**src/rtl/multiband_energy_meter.sv**
```systemverilog
// Time-multiplexed multi-band energy meter.
// A cascade of shift-only one-pole low-pass stages splits each sample into
// NUM_BANDS bands, one band per cycle. Each band's absolute energy is averaged
// over a window into peak-hold levels with decay. The levels drive per-band
// PWM outputs, and the loudest band is reported.
module multiband_energy_meter #(
  parameter int NUM_BANDS   = 8,
  parameter int SAMPLE_W    = 8,
  parameter int LEVEL_W     = 8,
  parameter int WINDOW_LOG2 = 4,
  parameter int DECAY_SHIFT = 3,
  localparam int BAND_W     = $clog2(NUM_BANDS)
) (
  input  logic                          clk,
  input  logic                          rst,
  input  logic                          sample_valid,
  output logic                          sample_ready,
  input  logic signed [SAMPLE_W-1:0]    sample_data,
  output logic [NUM_BANDS*LEVEL_W-1:0]  levels,
  output logic                          levels_valid,
  output logic [BAND_W-1:0]             peak_band,
  output logic [NUM_BANDS-1:0]          pwm_out
);

  localparam int Y_W    = SAMPLE_W + 8;               // filter state, 8 fraction bits
  localparam int DIFF_W = Y_W + 1;                    // in - y never overflows
  localparam int D_W    = SAMPLE_W + 1;               // band signal width
  localparam int ACC_W  = SAMPLE_W + 1 + WINDOW_LOG2; // window sum cannot overflow
  localparam int CMP_W  = ((ACC_W > LEVEL_W) ? ACC_W : LEVEL_W) + 1;

  localparam logic [BAND_W-1:0]      LAST_BAND = BAND_W'(NUM_BANDS - 1);
  localparam logic [WINDOW_LOG2-1:0] CNT_LAST  = '1;
  localparam logic [LEVEL_W-1:0]     LEVEL_MAX = '1;

  typedef enum logic [1:0] {IDLE, PROC, UPDATE} state_t;

  state_t state, next_state;

  logic [BAND_W-1:0]          band;
  logic [WINDOW_LOG2-1:0]     sample_cnt;
  logic signed [SAMPLE_W-1:0] sample_reg;
  logic signed [Y_W-1:0]      y     [NUM_BANDS];
  logic signed [Y_W-1:0]      prev_y;
  logic [ACC_W-1:0]           acc   [NUM_BANDS];
  logic [LEVEL_W-1:0]         level [NUM_BANDS];
  logic [LEVEL_W-1:0]         cnt;

  // Per-band datapath signals
  logic signed [Y_W-1:0]    stage_in, y_cur, step, y_new;
  logic signed [DIFF_W-1:0] diff;
  logic signed [D_W-1:0]    d;
  logic [D_W-1:0]           d_abs;
  logic [ACC_W-1:0]         acc_next;

  // Window-end signals
  logic [LEVEL_W-1:0] new_level [NUM_BANDS];
  logic [LEVEL_W-1:0] best, avg_sat, dec, decayed;
  logic [CMP_W-1:0]   avg_w;
  logic [BAND_W-1:0]  peak_idx;

  // FSM state register
  always_ff @(posedge clk or posedge rst) begin
    if (rst) state <= IDLE;
    // NOTE: sequential state uses non-blocking assignments so every flop samples pre-edge values.
    else     state <= next_state;
  end

  // FSM next-state logic
  always_comb begin
    next_state = state;
    case (state)
      IDLE:    if (sample_valid) next_state = PROC;
      PROC:    if (band == LAST_BAND)
                 next_state = (sample_cnt == CNT_LAST) ? UPDATE : IDLE;
      UPDATE:  next_state = IDLE;
      default: next_state = IDLE;
    endcase
  end

  // FSM outputs; ready is masked while reset is held
  always_comb begin
    sample_ready = (state == IDLE) && !rst;
  end

  // One filter stage: the stage input for band b>0 is the pre-sample y[b-1], buffered in prev_y
  always_comb begin
    // NOTE: every always_comb output gets a default first so no latch is inferred.
    y_cur    = y[band];
    stage_in = (band == '0) ? {sample_reg, 8'b0} : prev_y;
    diff     = {stage_in[Y_W-1], stage_in} - {y_cur[Y_W-1], y_cur};
    step     = Y_W'(diff >>> (int'(band) + 1));
    y_new    = y_cur + step;
    d        = diff[DIFF_W-1:8];
    d_abs    = d[D_W-1] ? D_W'(-d) : D_W'(d);
    acc_next = acc[band] + ACC_W'(d_abs);
  end

  // Window end: saturated average vs decayed peak-hold, plus loudest band (lowest index on ties)
  always_comb begin
    new_level = level;
    peak_idx  = '0;
    best      = '0;
    avg_w     = '0;
    avg_sat   = '0;
    dec       = '0;
    decayed   = '0;
    for (int b = 0; b < NUM_BANDS; b++) begin
      avg_w   = CMP_W'(acc[b]) >> WINDOW_LOG2;
      avg_sat = (avg_w > CMP_W'(LEVEL_MAX)) ? LEVEL_MAX : avg_w[LEVEL_W-1:0];
      dec     = level[b] >> DECAY_SHIFT;
      if (dec == '0) dec = LEVEL_W'(1);
      decayed = (level[b] == '0) ? '0 : level[b] - dec;
      new_level[b] = (avg_sat > decayed) ? avg_sat : decayed;
      if (new_level[b] > best) begin
        best     = new_level[b];
        peak_idx = BAND_W'(b);
      end
    end
  end

  // Datapath: sample latch, per-band filter/energy update, window-end level update
  always_ff @(posedge clk or posedge rst) begin
    if (rst) begin
      band         <= '0;
      sample_cnt   <= '0;
      sample_reg   <= '0;
      prev_y       <= '0;
      levels_valid <= 1'b0;
      peak_band    <= '0;
      // NOTE: these arrays are register files, not RAM, so they are cleared on reset like any flop.
      for (int b = 0; b < NUM_BANDS; b++) begin
        y[b]     <= '0;
        acc[b]   <= '0;
        level[b] <= '0;
      end
    end else begin
      levels_valid <= 1'b0;
      case (state)
        IDLE: begin
          if (sample_valid) begin
            sample_reg <= sample_data;
            band       <= '0;
          end
        end
        PROC: begin
          y[band]   <= y_new;
          acc[band] <= acc_next;
          prev_y    <= y_cur;
          if (band == LAST_BAND) begin
            band       <= '0;
            sample_cnt <= sample_cnt + 1'b1;
          end else begin
            band <= band + 1'b1;
          end
        end
        UPDATE: begin
          level        <= new_level;
          peak_band    <= peak_idx;
          levels_valid <= 1'b1;
          sample_cnt   <= '0;
          for (int b = 0; b < NUM_BANDS; b++) acc[b] <= '0;
        end
        default: ;
      endcase
    end
  end

  // Shared free-running PWM counter and registered per-band compare
  always_ff @(posedge clk or posedge rst) begin
    if (rst) begin
      cnt     <= '0;
      pwm_out <= '0;
    end else begin
      cnt <= cnt + 1'b1;
      for (int b = 0; b < NUM_BANDS; b++) pwm_out[b] <= (cnt < level[b]);
    end
  end

  // Pack level registers onto the flat output bus
  always_comb begin
    levels = '0;
    for (int b = 0; b < NUM_BANDS; b++) levels[b*LEVEL_W +: LEVEL_W] = level[b];
  end

endmodule

```
**config.mk**
```make
export PLATFORM = asap7
export DESIGN_NAME = multiband_energy_meter
export DESIGN_NICKNAME = d
export VERILOG_FILES = /design/src/rtl/multiband_energy_meter.sv
export SDC_FILE = /design/constraint.sdc
export NUM_CORES = 1
export LEC_CHECK = 0
export BUFFER_PORTS_ARGS = -buffer_cell BUFx2_ASAP7_75t_R
export CAP_MARGIN = 20
export CORE_UTILIZATION = 41
export CORNER = BC
export CTS_CLUSTER_DIAMETER = 25
export DETAILED_ROUTE_END_ITERATION = 8
export PLACE_DENSITY = 0.7
export SYNTH_ARGS = -nofsm -noshare
export SYNTH_HDL_FRONTEND = slang
export SYNTH_SLANG_ARGS = --single-unit
export TNS_END_PERCENT = 1
```
**constraint.sdc**
```tcl
# times in ps, capacitances in fF
create_clock -name clk -period 1790 [get_ports clk]
set_input_delay 537 -clock clk [delete_from_list [all_inputs] [get_ports clk]]
set_output_delay 537 -clock clk [all_outputs]
set_load 3 [all_outputs]
```
**asap7_excerpts/config.mk**
```make
# Excerpt of asap7/config.mk
# The design's config.mk overrides what is set with ?=.
export DONT_USE_CELLS          = *x1p*_ASAP7* *xp*_ASAP7*
export DONT_USE_CELLS          += SDF* ICG*
export PLACE_DENSITY ?= 0.60
export MIN_ROUTING_LAYER       ?= M2
export MIN_CLK_ROUTING_LAYER   ?= M4
export MAX_ROUTING_LAYER       ?= M7
```
**asap7_excerpts/tech.lef**
```lef
# Excerpt of asap7/lef/asap7_tech_1x_201209.lef
LAYER M1
  TYPE ROUTING ;
  DIRECTION VERTICAL ;
  PITCH 0.036 ;
  WIDTH 0.018 ;
END M1
LAYER M2
  TYPE ROUTING ;
  DIRECTION HORIZONTAL ;
  WIDTH 0.018 ;
  PITCH 0.045 0.036 ;
END M2
LAYER M3
  TYPE ROUTING ;
  DIRECTION VERTICAL ;
  PITCH 0.036 ;
  WIDTH 0.018 ;
END M3
LAYER M4
  TYPE ROUTING ;
  DIRECTION HORIZONTAL ;
  PITCH 0.048 ;
  WIDTH 0.024 ;
END M4
LAYER M5
  TYPE ROUTING ;
  DIRECTION VERTICAL ;
  PITCH 0.048 ;
  WIDTH 0.024 ;
END M5
LAYER M6
  TYPE ROUTING ;
  DIRECTION HORIZONTAL ;
  PITCH 0.064 ;
  WIDTH 0.032 ;
END M6
LAYER M7
  TYPE ROUTING ;
  DIRECTION VERTICAL ;
  PITCH 0.064 ;
  WIDTH 0.032 ;
  TYPE ROUTING ;
  DIRECTION VERTICAL ;
END M7
# Excerpt of asap7/lef/asap7sc7p5t_28_R_1x_220121a.lef
SITE asap7sc7p5t
  CLASS CORE ;
  SIZE 0.054 BY 0.270 ;
END asap7sc7p5t
```
**asap7_excerpts/setRC.tcl**
```tcl
# Excerpt of asap7/setRC.tcl
# kohm/um and fF/um, for estimates until the routed wires are extracted.
set_layer_rc -layer M2 -resistance 4.62311E-02 -capacitance 1.84542E-01
set_layer_rc -layer M3 -resistance 3.63251E-02 -capacitance 1.53955E-01
set_layer_rc -layer M4 -resistance 2.03083E-02 -capacitance 1.89434E-01
set_layer_rc -layer M5 -resistance 1.93005E-02 -capacitance 1.71593E-01
set_layer_rc -layer M6 -resistance 1.18619E-02 -capacitance 1.76146E-01
set_layer_rc -layer M7 -resistance 1.25311E-02 -capacitance 1.47030E-01
set_wire_rc -signal -resistance 3.23151E-02 -capacitance 1.73323E-01
set_wire_rc -clock -resistance 5.13971E-02 -capacitance 1.44549E-01
```
**asap7_excerpts/cells.lib**
```liberty
/* Parts of the Liberty data used for synthesis and timing (excerpt, values as in the source).
   Cells: for some kinds of gate, the type with the most total area after synthesis of the first
   run. It also covers part of the worst setup path after synthesis of the first run. Delay tables
   are given for some arcs of that path, cut to the rows and columns near its slews and loads. Units
   and nominal conditions, the same in each file, are given once. Everything else is left out. */
/* asap7/lib/NLDM/asap7sc7p5t_AO_RVT_FF_nldm_211120.lib.gz */
library (asap7sc7p5t_AO_RVT_FF_nldm_211120) {
  delay_model : table_lookup;
  capacitive_load_unit (1,ff);
  leakage_power_unit : "1pW";
  time_unit : "1ps";
  voltage_unit : "1V";
  input_threshold_pct_fall : 50;
  input_threshold_pct_rise : 50;
  nom_temperature : 0;
  nom_voltage : 0.77;
  output_threshold_pct_fall : 50;
  output_threshold_pct_rise : 50;
  slew_lower_threshold_pct_fall : 10;
  slew_lower_threshold_pct_rise : 10;
  slew_upper_threshold_pct_fall : 90;
  slew_upper_threshold_pct_rise : 90;
  operating_conditions (PVT_0P77V_0C) {
    process : 1;
    temperature : 0;
    voltage : 0.77;
  }
  cell (AO21x1_ASAP7_75t_R) {
    area : 0.08748;
    leakage_power () {
      value : 82.0151;
    }
    pin (Y) {
      direction : output;
      function : "(A1 * A2) + (B)";
      max_capacitance : 46.08;
    }
    pin (A1) {
      direction : input;
      capacitance : 0.620008;
    }
    pin (A2) {
      direction : input;
      capacitance : 0.634173;
    }
    pin (B) {
      direction : input;
      capacitance : 0.634463;
    }
  }
}
/* asap7/lib/NLDM/asap7sc7p5t_INVBUF_RVT_FF_nldm_220122.lib.gz */
library (asap7sc7p5t_INVBUF_RVT_FF_nldm_211120) {
  lu_table_template (delay_template_7x7_x1) {
    variable_1 : input_net_transition;
    variable_2 : total_output_net_capacitance;
  }
  cell (INVx1_ASAP7_75t_R) {
    area : 0.04374;
    pin (Y) {
      direction : output;
      function : "!A";
      max_capacitance : 46.08;
      timing () {
        related_pin : "A";
        timing_sense : negative_unate;
        timing_type : combinational;
        cell_rise (delay_template_7x7_x1) {
          index_1 ("5, 10");
          index_2 ("23.04, 46.08");
          values ( \
            "63.8098, 124.057", \
            "65.3812, 125.717" \
          );
        }
      }
    }
    pin (A) {
      direction : input;
      capacitance : 0.683716;
    }
  }
}
/* asap7/lib/NLDM/asap7sc7p5t_OA_RVT_FF_nldm_211120.lib.gz */
library (asap7sc7p5t_OA_RVT_FF_nldm_211120) {
  cell (OA21x2_ASAP7_75t_R) {
    area : 0.10206;
    leakage_power () {
      value : 118.393;
    }
    pin (Y) {
      direction : output;
      function : "(A1 * B) + (A2 * B)";
      max_capacitance : 92.16;
    }
    pin (A1) {
      direction : input;
      capacitance : 0.618357;
    }
    pin (A2) {
      direction : input;
      capacitance : 0.64849;
    }
    pin (B) {
      direction : input;
      capacitance : 0.636321;
    }
  }
}
/* asap7/lib/NLDM/asap7sc7p5t_SIMPLE_RVT_FF_nldm_211120.lib.gz */
library (asap7sc7p5t_SIMPLE_RVT_FF_nldm_250407) {
  lu_table_template (delay_template_7x7) {
    variable_1 : input_net_transition;
    variable_2 : total_output_net_capacitance;
  }
  cell (AND2x2_ASAP7_75t_R) {
    area : 0.08748;
    cell_leakage_power : 91.3895;
    leakage_power () {
      value : 91.3895;
    }
    pin (Y) {
      direction : output;
      function : "(A * B)";
      max_capacitance : 92.16;
    }
    pin (A) {
      direction : input;
      capacitance : 0.565527;
    }
    pin (B) {
      direction : input;
      capacitance : 0.577011;
    }
  }
  cell (AND3x1_ASAP7_75t_R) {
    area : 0.08748;
    pin (Y) {
      direction : output;
      function : "(A * B * C)";
      max_capacitance : 46.08;
      timing () {
        related_pin : "C";
        timing_sense : positive_unate;
        timing_type : combinational;
        cell_rise (delay_template_7x7) {
          index_1 ("80, 160, 320");
          index_2 ("2.88, 5.76, 11.52");
          values ( \
            "30.7353, 38.9204, 54.353", \
            "34.7576, 43.1155, 58.604", \
            "39.9432, 48.6956, 64.5387" \
          );
        }
      }
    }
    pin (A) {
      direction : input;
      capacitance : 0.653322;
    }
    pin (B) {
      direction : input;
      capacitance : 0.612447;
    }
    pin (C) {
      direction : input;
      capacitance : 0.645417;
    }
  }
  cell (NAND2x1_ASAP7_75t_R) {
    area : 0.08748;
    cell_leakage_power : 73.0228;
    leakage_power () {
      value : 73.0228;
    }
    pin (Y) {
      direction : output;
      function : "(!A) + (!B)";
      max_capacitance : 46.08;
    }
    pin (A) {
      direction : input;
      capacitance : 1.07898;
    }
    pin (B) {
      direction : input;
      capacitance : 1.08055;
    }
  }
}
/* asap7/lib/NLDM/asap7sc7p5t_SEQ_RVT_FF_nldm_220123.lib */
library (asap7sc7p5t_SEQ_RVT_FF_nldm_220123) {
  cell (DFFASRHQNx1_ASAP7_75t_R) {
    area : 0.37908;
    leakage_power () {
      value : 190.671;
    }
    pin (QN) {
      direction : output;
      function : "IQN";
      max_capacitance : 46.08;
    }
    pin (CLK) {
      direction : input;
      capacitance : 0.503152;
    }
    pin (D) {
      direction : input;
      capacitance : 0.623429;
    }
    pin (RESETN) {
      direction : input;
      capacitance : 0.802909;
    }
    pin (SETN) {
      direction : input;
      capacitance : 1.16446;
    }
    ff (IQN,IQNN) {
      clear : "!SETN";
      clocked_on : "CLK";
      next_state : "!D";
      preset : "!RESETN";
    }
  }
}
```
# Yosys cells after proc, flatten, opt, wreduce, memory -nomap -nowiden
# Index checks and enable logic that the tools add are counted.
# totals
regBits	349
out_inout_bits	77
word_cells	189
# classes
addsub	16
magnitude_cmp	34
n_eq_ne	6
n_shift	1
muxes	71
bitwise	1
reduce_logical	27
# ops
cell	n
two-way mux 8 bit	31
case mux 104 bit (2 select lines)	1
bitwise mux 128 bit	1
logical NOT 8 bit	16
> comparator 8 bit	15
bitwise mux 104 bit	1
> comparator 9 x 8 -> 1 bit (second input constant)	8
less-than comparator 8 bit	8
two-way mux 16 bit	4
subtractor 8 bit	8
binary-select mux 16 bit (select 3 bit)	1
demux 16 bit (select 3 bit)	1
two-way mux 5 bit	8
binary-select mux 13 bit (select 3 bit)	1
demux 13 bit (select 3 bit)	1
two-way mux 13 bit	3
two-way mux 3 bit	8
>>> shifter 17 x 4 -> 16 bit	1
subtractor 16 x 16 -> 17 bit	1
adder 16 bit	1
adder 13 x 9 -> 13 bit	1
two-way mux 9 bit	1
negation 9 bit	1
adder 8 x 1 -> 8 bit (second input constant)	1
24 further kinds	33

# Logic depth before layout (Yosys ltp)
# Gate-level depths: netlist of the first run.
# logic_depth
ltp_word	22
ltp_mapped	56
mapped_depth_nobuf	48

# Least setup slack after synthesis of the first run
# Ideal clock, no wire load.
# synth_timing
path_kind	input-to-output
start	in rst
end	out sample_ready
arrival_time_ps	1356.3
t_required_ps	1253.0
path_slack_ps	-103.3
stages	2
n_path_buf	0
path_cell_list	INVx1 -> AND3x1
# synth_between
elab_chain_len	2
# synth_lines
element	line	rtl
from (decl)	15	input logic rst,
logical NOT 1 bit (no line)	-	
logical AND 1 bit	82	sample_ready = (state == IDLE) && !rst;
to (decl)	17	output logic sample_ready,
# Every way passes these cells.

# Worst setup path in the final report of the first run
# layout_timing
start	reg level (netlist bit levels[14])
end	reg peak_band[1]
# layout_between
elab_chain_len	20
word_cells_on_any_way	26
classes_between	1 x add/sub; 8 x order compare; 15 x mux; 2 x reduce/logical
# layout_lines
element	line	rtl
from (decl)	45	logic [LEVEL_W-1:0] level [NUM_BANDS];
from (signal assigned)	157	level <= new_level;
logical NOT 8 bit	111	if (dec == '0) dec = LEVEL_W'(1);
two-way mux 5 bit	111	
subtractor 8 bit	112	decayed = (level[b] == '0) ? '0 : level[b] - dec;
two-way mux 8 bit *	112	
> comparator 8 bit	113	new_level[b] = (avg_sat > decayed) ? avg_sat : decayed;
two-way mux 8 bit *	113	
> comparator 8 bit	114	if (new_level[b] > best) begin
two-way mux 8 bit *	114	
[... 4 more ...]	-	
> comparator 8 bit	114	
two-way mux 8 bit	114	
> comparator 8 bit	114	
two-way mux 8 bit	114	
> comparator 8 bit	114	
two-way mux 8 bit	114	
> comparator 8 bit	114	
two-way mux 3 bit *	114	
to (signal assigned)	158	peak_band <= peak_idx;
to (decl)	21	output logic [BAND_W-1:0] peak_band,
# Every way passes the cells marked *; elsewhere a longest branch is shown, timed or not.
# A chain may end at the register's enable or synchronous reset.

# Use of the excerpt's cells after synthesis of the first run
# synth_cells_by_type
cell_type	n	area_um2
DFFASRHQNx1	349	132.299
AO21x1	366	32.018
OA21x2	270	27.556
NAND2x1	257	22.482
AND2x2	228	19.945
INVx1	219	9.579
AND3x1	95	8.311
other types (46)	1585	186.041
total	3369	438.231

# Cell delays on the worst setup path before layout of the first run
# Ideal clock, no wire load.
# synth_launch
path_kind	input-to-output
port_arrival_ps	537.0
# synth_arcs
cell_type	pins	edge_in_out	in_slew_ps	load_cap_fF	arc_delay_ps	out_arrival_ps
INVx1	A->Y	fall->rise	0.0	280.86	735.4	1272.4
AND3x1	C->Y	rise->rise	1659.9	3.00	83.9	1356.3
# synth_capture
arrival_time_ps	1356.3
t_required_ps	1253.0
path_slack_ps	-103.3

==> metrics.txt, run 1 <==
die height between 30 and 40 microns; delay-heaviest family, CP compound AO/OA/AOI/OAI gates; post-CTS setup buffers 0; worst-skew pair later-pin latency 76 ps; Final Hold Viols 0; simple-gate share of the synthesized area 0.236; setup_tns 0 ps; flop2flop setup slack approximately 190 ps; CORE AREA 1060 sq um; Slew @ Worst Pin between 300 and 400 ps; Starting Density 0.415; H-tree depth 1; post-synthesis adder-cell area fraction 0.0499; port bufs 87; Yosys cell types 53; Worst Setup EP peak_band[1]; CTS Buf Count 22; via density per instance 8.70; Main synth FF type DFFASRHQNx1; crit path buf inv count 1; die area 1200 sq um; # hold bufs at CTS 0; share of flip-flops with an asynchronous set or reset 1.00; crit path DAT 1659 ps; Ports 88; # diodes 0; post-synthesis compound-gate area fraction 0.308; Final Non-Filler Cells 3938; grt M2 use 0.266; remaining global-route overflow 0; drt initial violations 975; drt pass-1 iters 6; Slew HR 0.0444; Hold Crit Depth 1; Crit path top cell by count OA211x2; pre-CTS setup slack 217 ps; Root Buffer BUFx8; largest net degree at the start of global routing between 100 and 150; CTS tree built; Worst Setup SP levels[14]; r2r endpoint peak_band[1]; sequential-to-total area share from yosys stat 0.302; Setup violations, final 0; clk slew on worst S/H paths 14 ps; fmax 625 MHz; final instance area 462 sq um; Crit path depth 43; Global Route M3 Usage 0.232; Setup crit end kind flop; WP data required 1849 ps; xor and xnor fraction of the mapped netlist area 0.0404; CTS resizes 0; WS Path Type reg -> reg; fin. max-slew vios 0; worst min-delay path class reg -> reg; top cell type by total area after synthesis DFFASRHQNx1; drt drc 0; Routed WL per cell 2.88 microns; CP max FO 39; share of layout cells above drive strength 1 0.314; CP max stage delay 71 ps; final worst slack ~190 ps; Reg2Reg Depth 43; Clock Skew 9.28 ps; RSZ-0062 raised after global routing false; clk sinks 349; Crit-path slowest cell NAND2x1; Post-Place Cell Area 453 sq um; vias post-DR around 34k; Tmin final 1600 ps; Reg with most FFs y; die width around 35 microns; GRT Max-Usage Layer M2; top-area cell type share of the netlist area 0.302; Synth top cells by count AO21x1, DFFASRHQNx1, OA21x2; MaxCap Viol Count 0; Area contributors post-synth DFFASRHQNx1, AO21x1, OA21x2, NAND2x1, AND2x2; row count 120; placer congestion estimate 0.615; Placed Cells about 3.9k; status complete, no violations; M4 Resource Use GR 0.0180; Antenna Nets Post-Route 0; Final #Nets approximately 3.7k; largest family of logic cells by synthesized area compound AO/OA/AOI/OAI gates; post-DP HPWL 7.90 mm; Area Overhead vs Synth 5.50%; syn avg cell area 0.130 sq um; Yosys reg bits about 350; Synthesis Warnings 1; nature of the critical path startpoint flop; worst r2r src levels[14]; Largest register FFs 128; Longest Clk Path Bufs 3; number of global-route vias before repair 29.0k; top-count cell post-synth AO21x1; synthesized area 438 sq um; Post-Syn Instances 3369; routed wire length around 11 mm; first-pass GRT wire length approximately 17 mm; period utilisation layout 0.894; GRT Total Usage 0.109
==> cell families after synthesis <==
logic type	after synthesis
AO/OA/AOI/OAI	1182
XOR/XNOR	110
adder cells (fa/ha/maj)	145
buffers and inverters	457
flip-flops	349
other	1
AND/OR/NAND/NOR	1125
==> layout by cell type (no fill, tap or decap), drive strengths merged, types with 13 or more instances in the layout <==
| cell | Yosys | layout |
|---|---|---|
| XOR2 | 27 | 27 |
| AO31 | 13 | 13 |
| OR5 | 25 | 25 |
| BUF | 233 | 146 |
| DFFASRHQN | 349 | 349 |
| AOI21 | 69 | 69 |
| OR2 | 70 | 70 |
| FA | 39 | 39 |
| INV | 224 | 229 |
| AND4 | 45 | 45 |
| OAI22 | 33 | 33 |
| OA211 | 82 | 82 |
| AND2 | 229 | 229 |
| OR4 | 45 | 45 |
| AO221 | 33 | 33 |
| OA22 | 31 | 31 |
| XNOR2 | 83 | 83 |
| TIEHI | 1 | 349 |
| AOI22 | 21 | 21 |
| AND3 | 95 | 95 |
| OA21 | 270 | 270 |
| NAND3 | 23 | 23 |
| MAJ | 106 | 106 |
| OR3 | 153 | 153 |
| OAI21 | 127 | 127 |
| NAND2 | 257 | 257 |
| AO32 | 37 | 37 |
| OA222 | 24 | 24 |
| OA31 | 13 | 13 |
| NOR2 | 162 | 162 |
| AO21 | 370 | 370 |
| AO211 | 15 | 15 |
==> final cells by class <==
class                   instances  area (sq um)
multi-input cells            2562           278
repair buffers                113          8.97
fillers                      5273           594
clock buffers                  33          8.03
inverters                     224          10.0
clock inverters                 7          1.09
tie cells                     349          15.3
well taps                     301          8.78
flip-flops and latches        349           132
==> through the flow <==
stage                      util  hold WS, ps
after floorplan               -         30.9
after global placement    0.429         37.0
after detailed placement  0.429         37.4
after CTS                 0.437         37.7
after global routing      0.437         38.3
final                     0.437         37.6
==> worst register-to-register path, delay by kind of cell (launching register included) <==
family / cells / stage delay (ps)
AOI/OAI and AO/OA: 24 / 914
and+or+nand+nor: 13 / 457
xor gates and xnor gates: 4 / 108
DFF: 1 / 70
adders and majority gates: 1 / 23
buffers and inverters: 1 / 15
==> layer usage <==
layer	wire, microns	up-vias
M2	4080	19379
M5	223	6
M7	0	-
M4	1290	199
M1	-	12085
M3	5740	2589
M6	4	0
==> worst min path at each step <==
stage	startpoint	endpoint	slack, ps
after global routing	acc[27]	acc[27]	38
after CTS	acc[42]	acc[42]	38
after detailed placement	acc[27]	acc[27]	37
after global placement	acc[42]	acc[42]	37
after floorplan	cnt[0]	cnt[0]	31
final	acc[42]	acc[42]	38
Power of run 1 is left out: the tool's default activity adds up to more than one toggle a clock period on the data nets, which glitch-free logic cannot reach.
==> inputs of run 2 (changes only) <==
--- a/config.mk
+++ b/config.mk
@@ -7,6 +7,7 @@
 export LEC_CHECK = 0
 export BUFFER_PORTS_ARGS = -buffer_cell BUFx2_ASAP7_75t_R
 export CAP_MARGIN = 20
+export CORE_MARGIN = 3
 export CORE_UTILIZATION = 41
 export CORNER = BC
 export CTS_CLUSTER_DIAMETER = 25
==> metrics.txt, run 2 (synthesized netlist as in run 1, its figures left out) <==
CP max FO 39; post-layout util 0.437; share of layout cells above drive strength 1 0.313; Crit path top cell by count OA211x2; WS Path Type reg -> reg; placer congestion estimate 0.626; Antenna Nets Post-Route 0; Routed WL per cell 2.95 microns; status complete, no violations; CTS resizes 0; die height 38.7 microns; fmax 621 MHz; die width between 30 and 40 microns; largest net degree at the start of global routing between 100 and 150; vias post-DR between 30k and 40k; Global Route M3 Usage 0.189; # diodes 0; Area Overhead vs Synth 5.46%; MaxCap Viol Count 0; number of global-route vias before repair between 20k and 30k; worst-skew pair later-pin latency 80 ps; CP max stage delay 69 ps; post-DP HPWL about 8.2 mm; Ports 88; H-tree depth 1; die area 1500 sq um; Slew @ Worst Pin ~230 ps; routed wire length 11.6 mm; Tmin final 1611 ps; Longest Clk Path Bufs 3; post-CTS setup buffers 0; Post-Place Cell Area roughly 450 sq um; CTS tree built; RSZ-0062 raised after global routing false; Root Buffer BUFx8; via density per instance 8.72; drt pass-1 iters 5; Final Hold Viols 0; commonest non-fill, non-tap cell in the layout AO21x1; Setup crit end kind flop; CORE AREA 1060 sq um; GRT Max-Usage Layer M2; drt initial violations 1080; grt M2 use 0.209; worst min-delay path class reg -> reg; register area 132 sq um; Largest register FFs ~130; row count 120; crit path DAT 1670 ps; Crit-path slowest cell DFFASRHQNx1; final instance area 462 sq um; first-pass GRT wire length 17.1 mm; fillers 5285; CTS Buf Count 21; nature of the critical path startpoint flop; Starting Density 0.415; remaining global-route overflow 0; WHS 37.4 ps; Setup violations, final 0; GRT Total Usage 0.0885; Reg with most FFs y; WP data required 1849 ps; multi-input logic area 278 sq um; clk sinks 349; Final #Nets around 3.7k; fin. max-slew vios 0; most frequent cells in the layout AO21x1, DFFASRHQNx1, TIEHIx1; period utilisation layout 0.900; drt drc 0; Clock Skew 13.0 ps; # hold bufs at CTS 0; M4 Resource Use GR 0.0156; Slew HR 0.295; setup_tns 0 ps; port bufs 87; clk slew on worst S/H paths 16 ps
-- run 2: cell count changes in the layout (fill, tap and decap cells not counted), moves of 2 or more --
cell	change
CKINVDCx6p67	+3
BUFx3	+2
BUFx16f	-2
BUFx6f	-2
INVx4	-2
BUFx2	-4
-- run 2: final cells by class --
cell class | count | area share
Clock buffer | 28 | 0.0159
Clock inverter | 8 | 0.00382
Inverter | 224 | 0.0216
Multi-Input combinational cell | 2562 | 0.601
Sequential cell | 349 | 0.286
Tap cell | 301 | 0.0190
Tie cell | 349 | 0.0330
Timing Repair Buffer | 113 | 0.0191
-- run 2: worst max-delay path: cells and delay by family, from the launching register on --
kind,cells,cell delay (ps)
fa+ha+maj,1,23
compound gates,24,894
xor+xnor,4,107
flops,1,69
simple gates,13,452
buf+inv,1,15
-- run 2: path summary, 6_finish.rpt --
kind	startpoint	end	slack, ps	depth (start not counted)
setup / recovery	levels[13]	peak_band[1]	179	43
hold / removal	acc[28]	acc[28]	37	1
setup reg to reg	levels[13]	peak_band[1]	179	43
hold reg to reg	acc[28]	acc[28]	37	1
max in group asynchronous	rst	levels[14]	1117	4
min in group asynchronous	rst	y[122]	476	2
-- run 2: stage by stage --
step | instances | setup slack, ps
2_1_floorplan | 3717 | 288
3_3_place_gp | 3898 | 234
3_5_place_dp | 3898 | 217
4_1_cts | 3934 | 209
5_1_grt | 3934 | 147
6_report | 3934 | 179
-- run 2: per-layer routing --
| layer | vias to the layer above | wire, microns |
|---|---|---|
| M3 | 2736 | 5900 |
| M5 | 0 | 301 |
| M6 | 0 | 0 |
| M7 | - | 0 |
| M1 | 12081 | - |
| M2 | 19242 | 3980 |
| M4 | 238 | 1420 |
Power of run 2 is left out for the same reason.
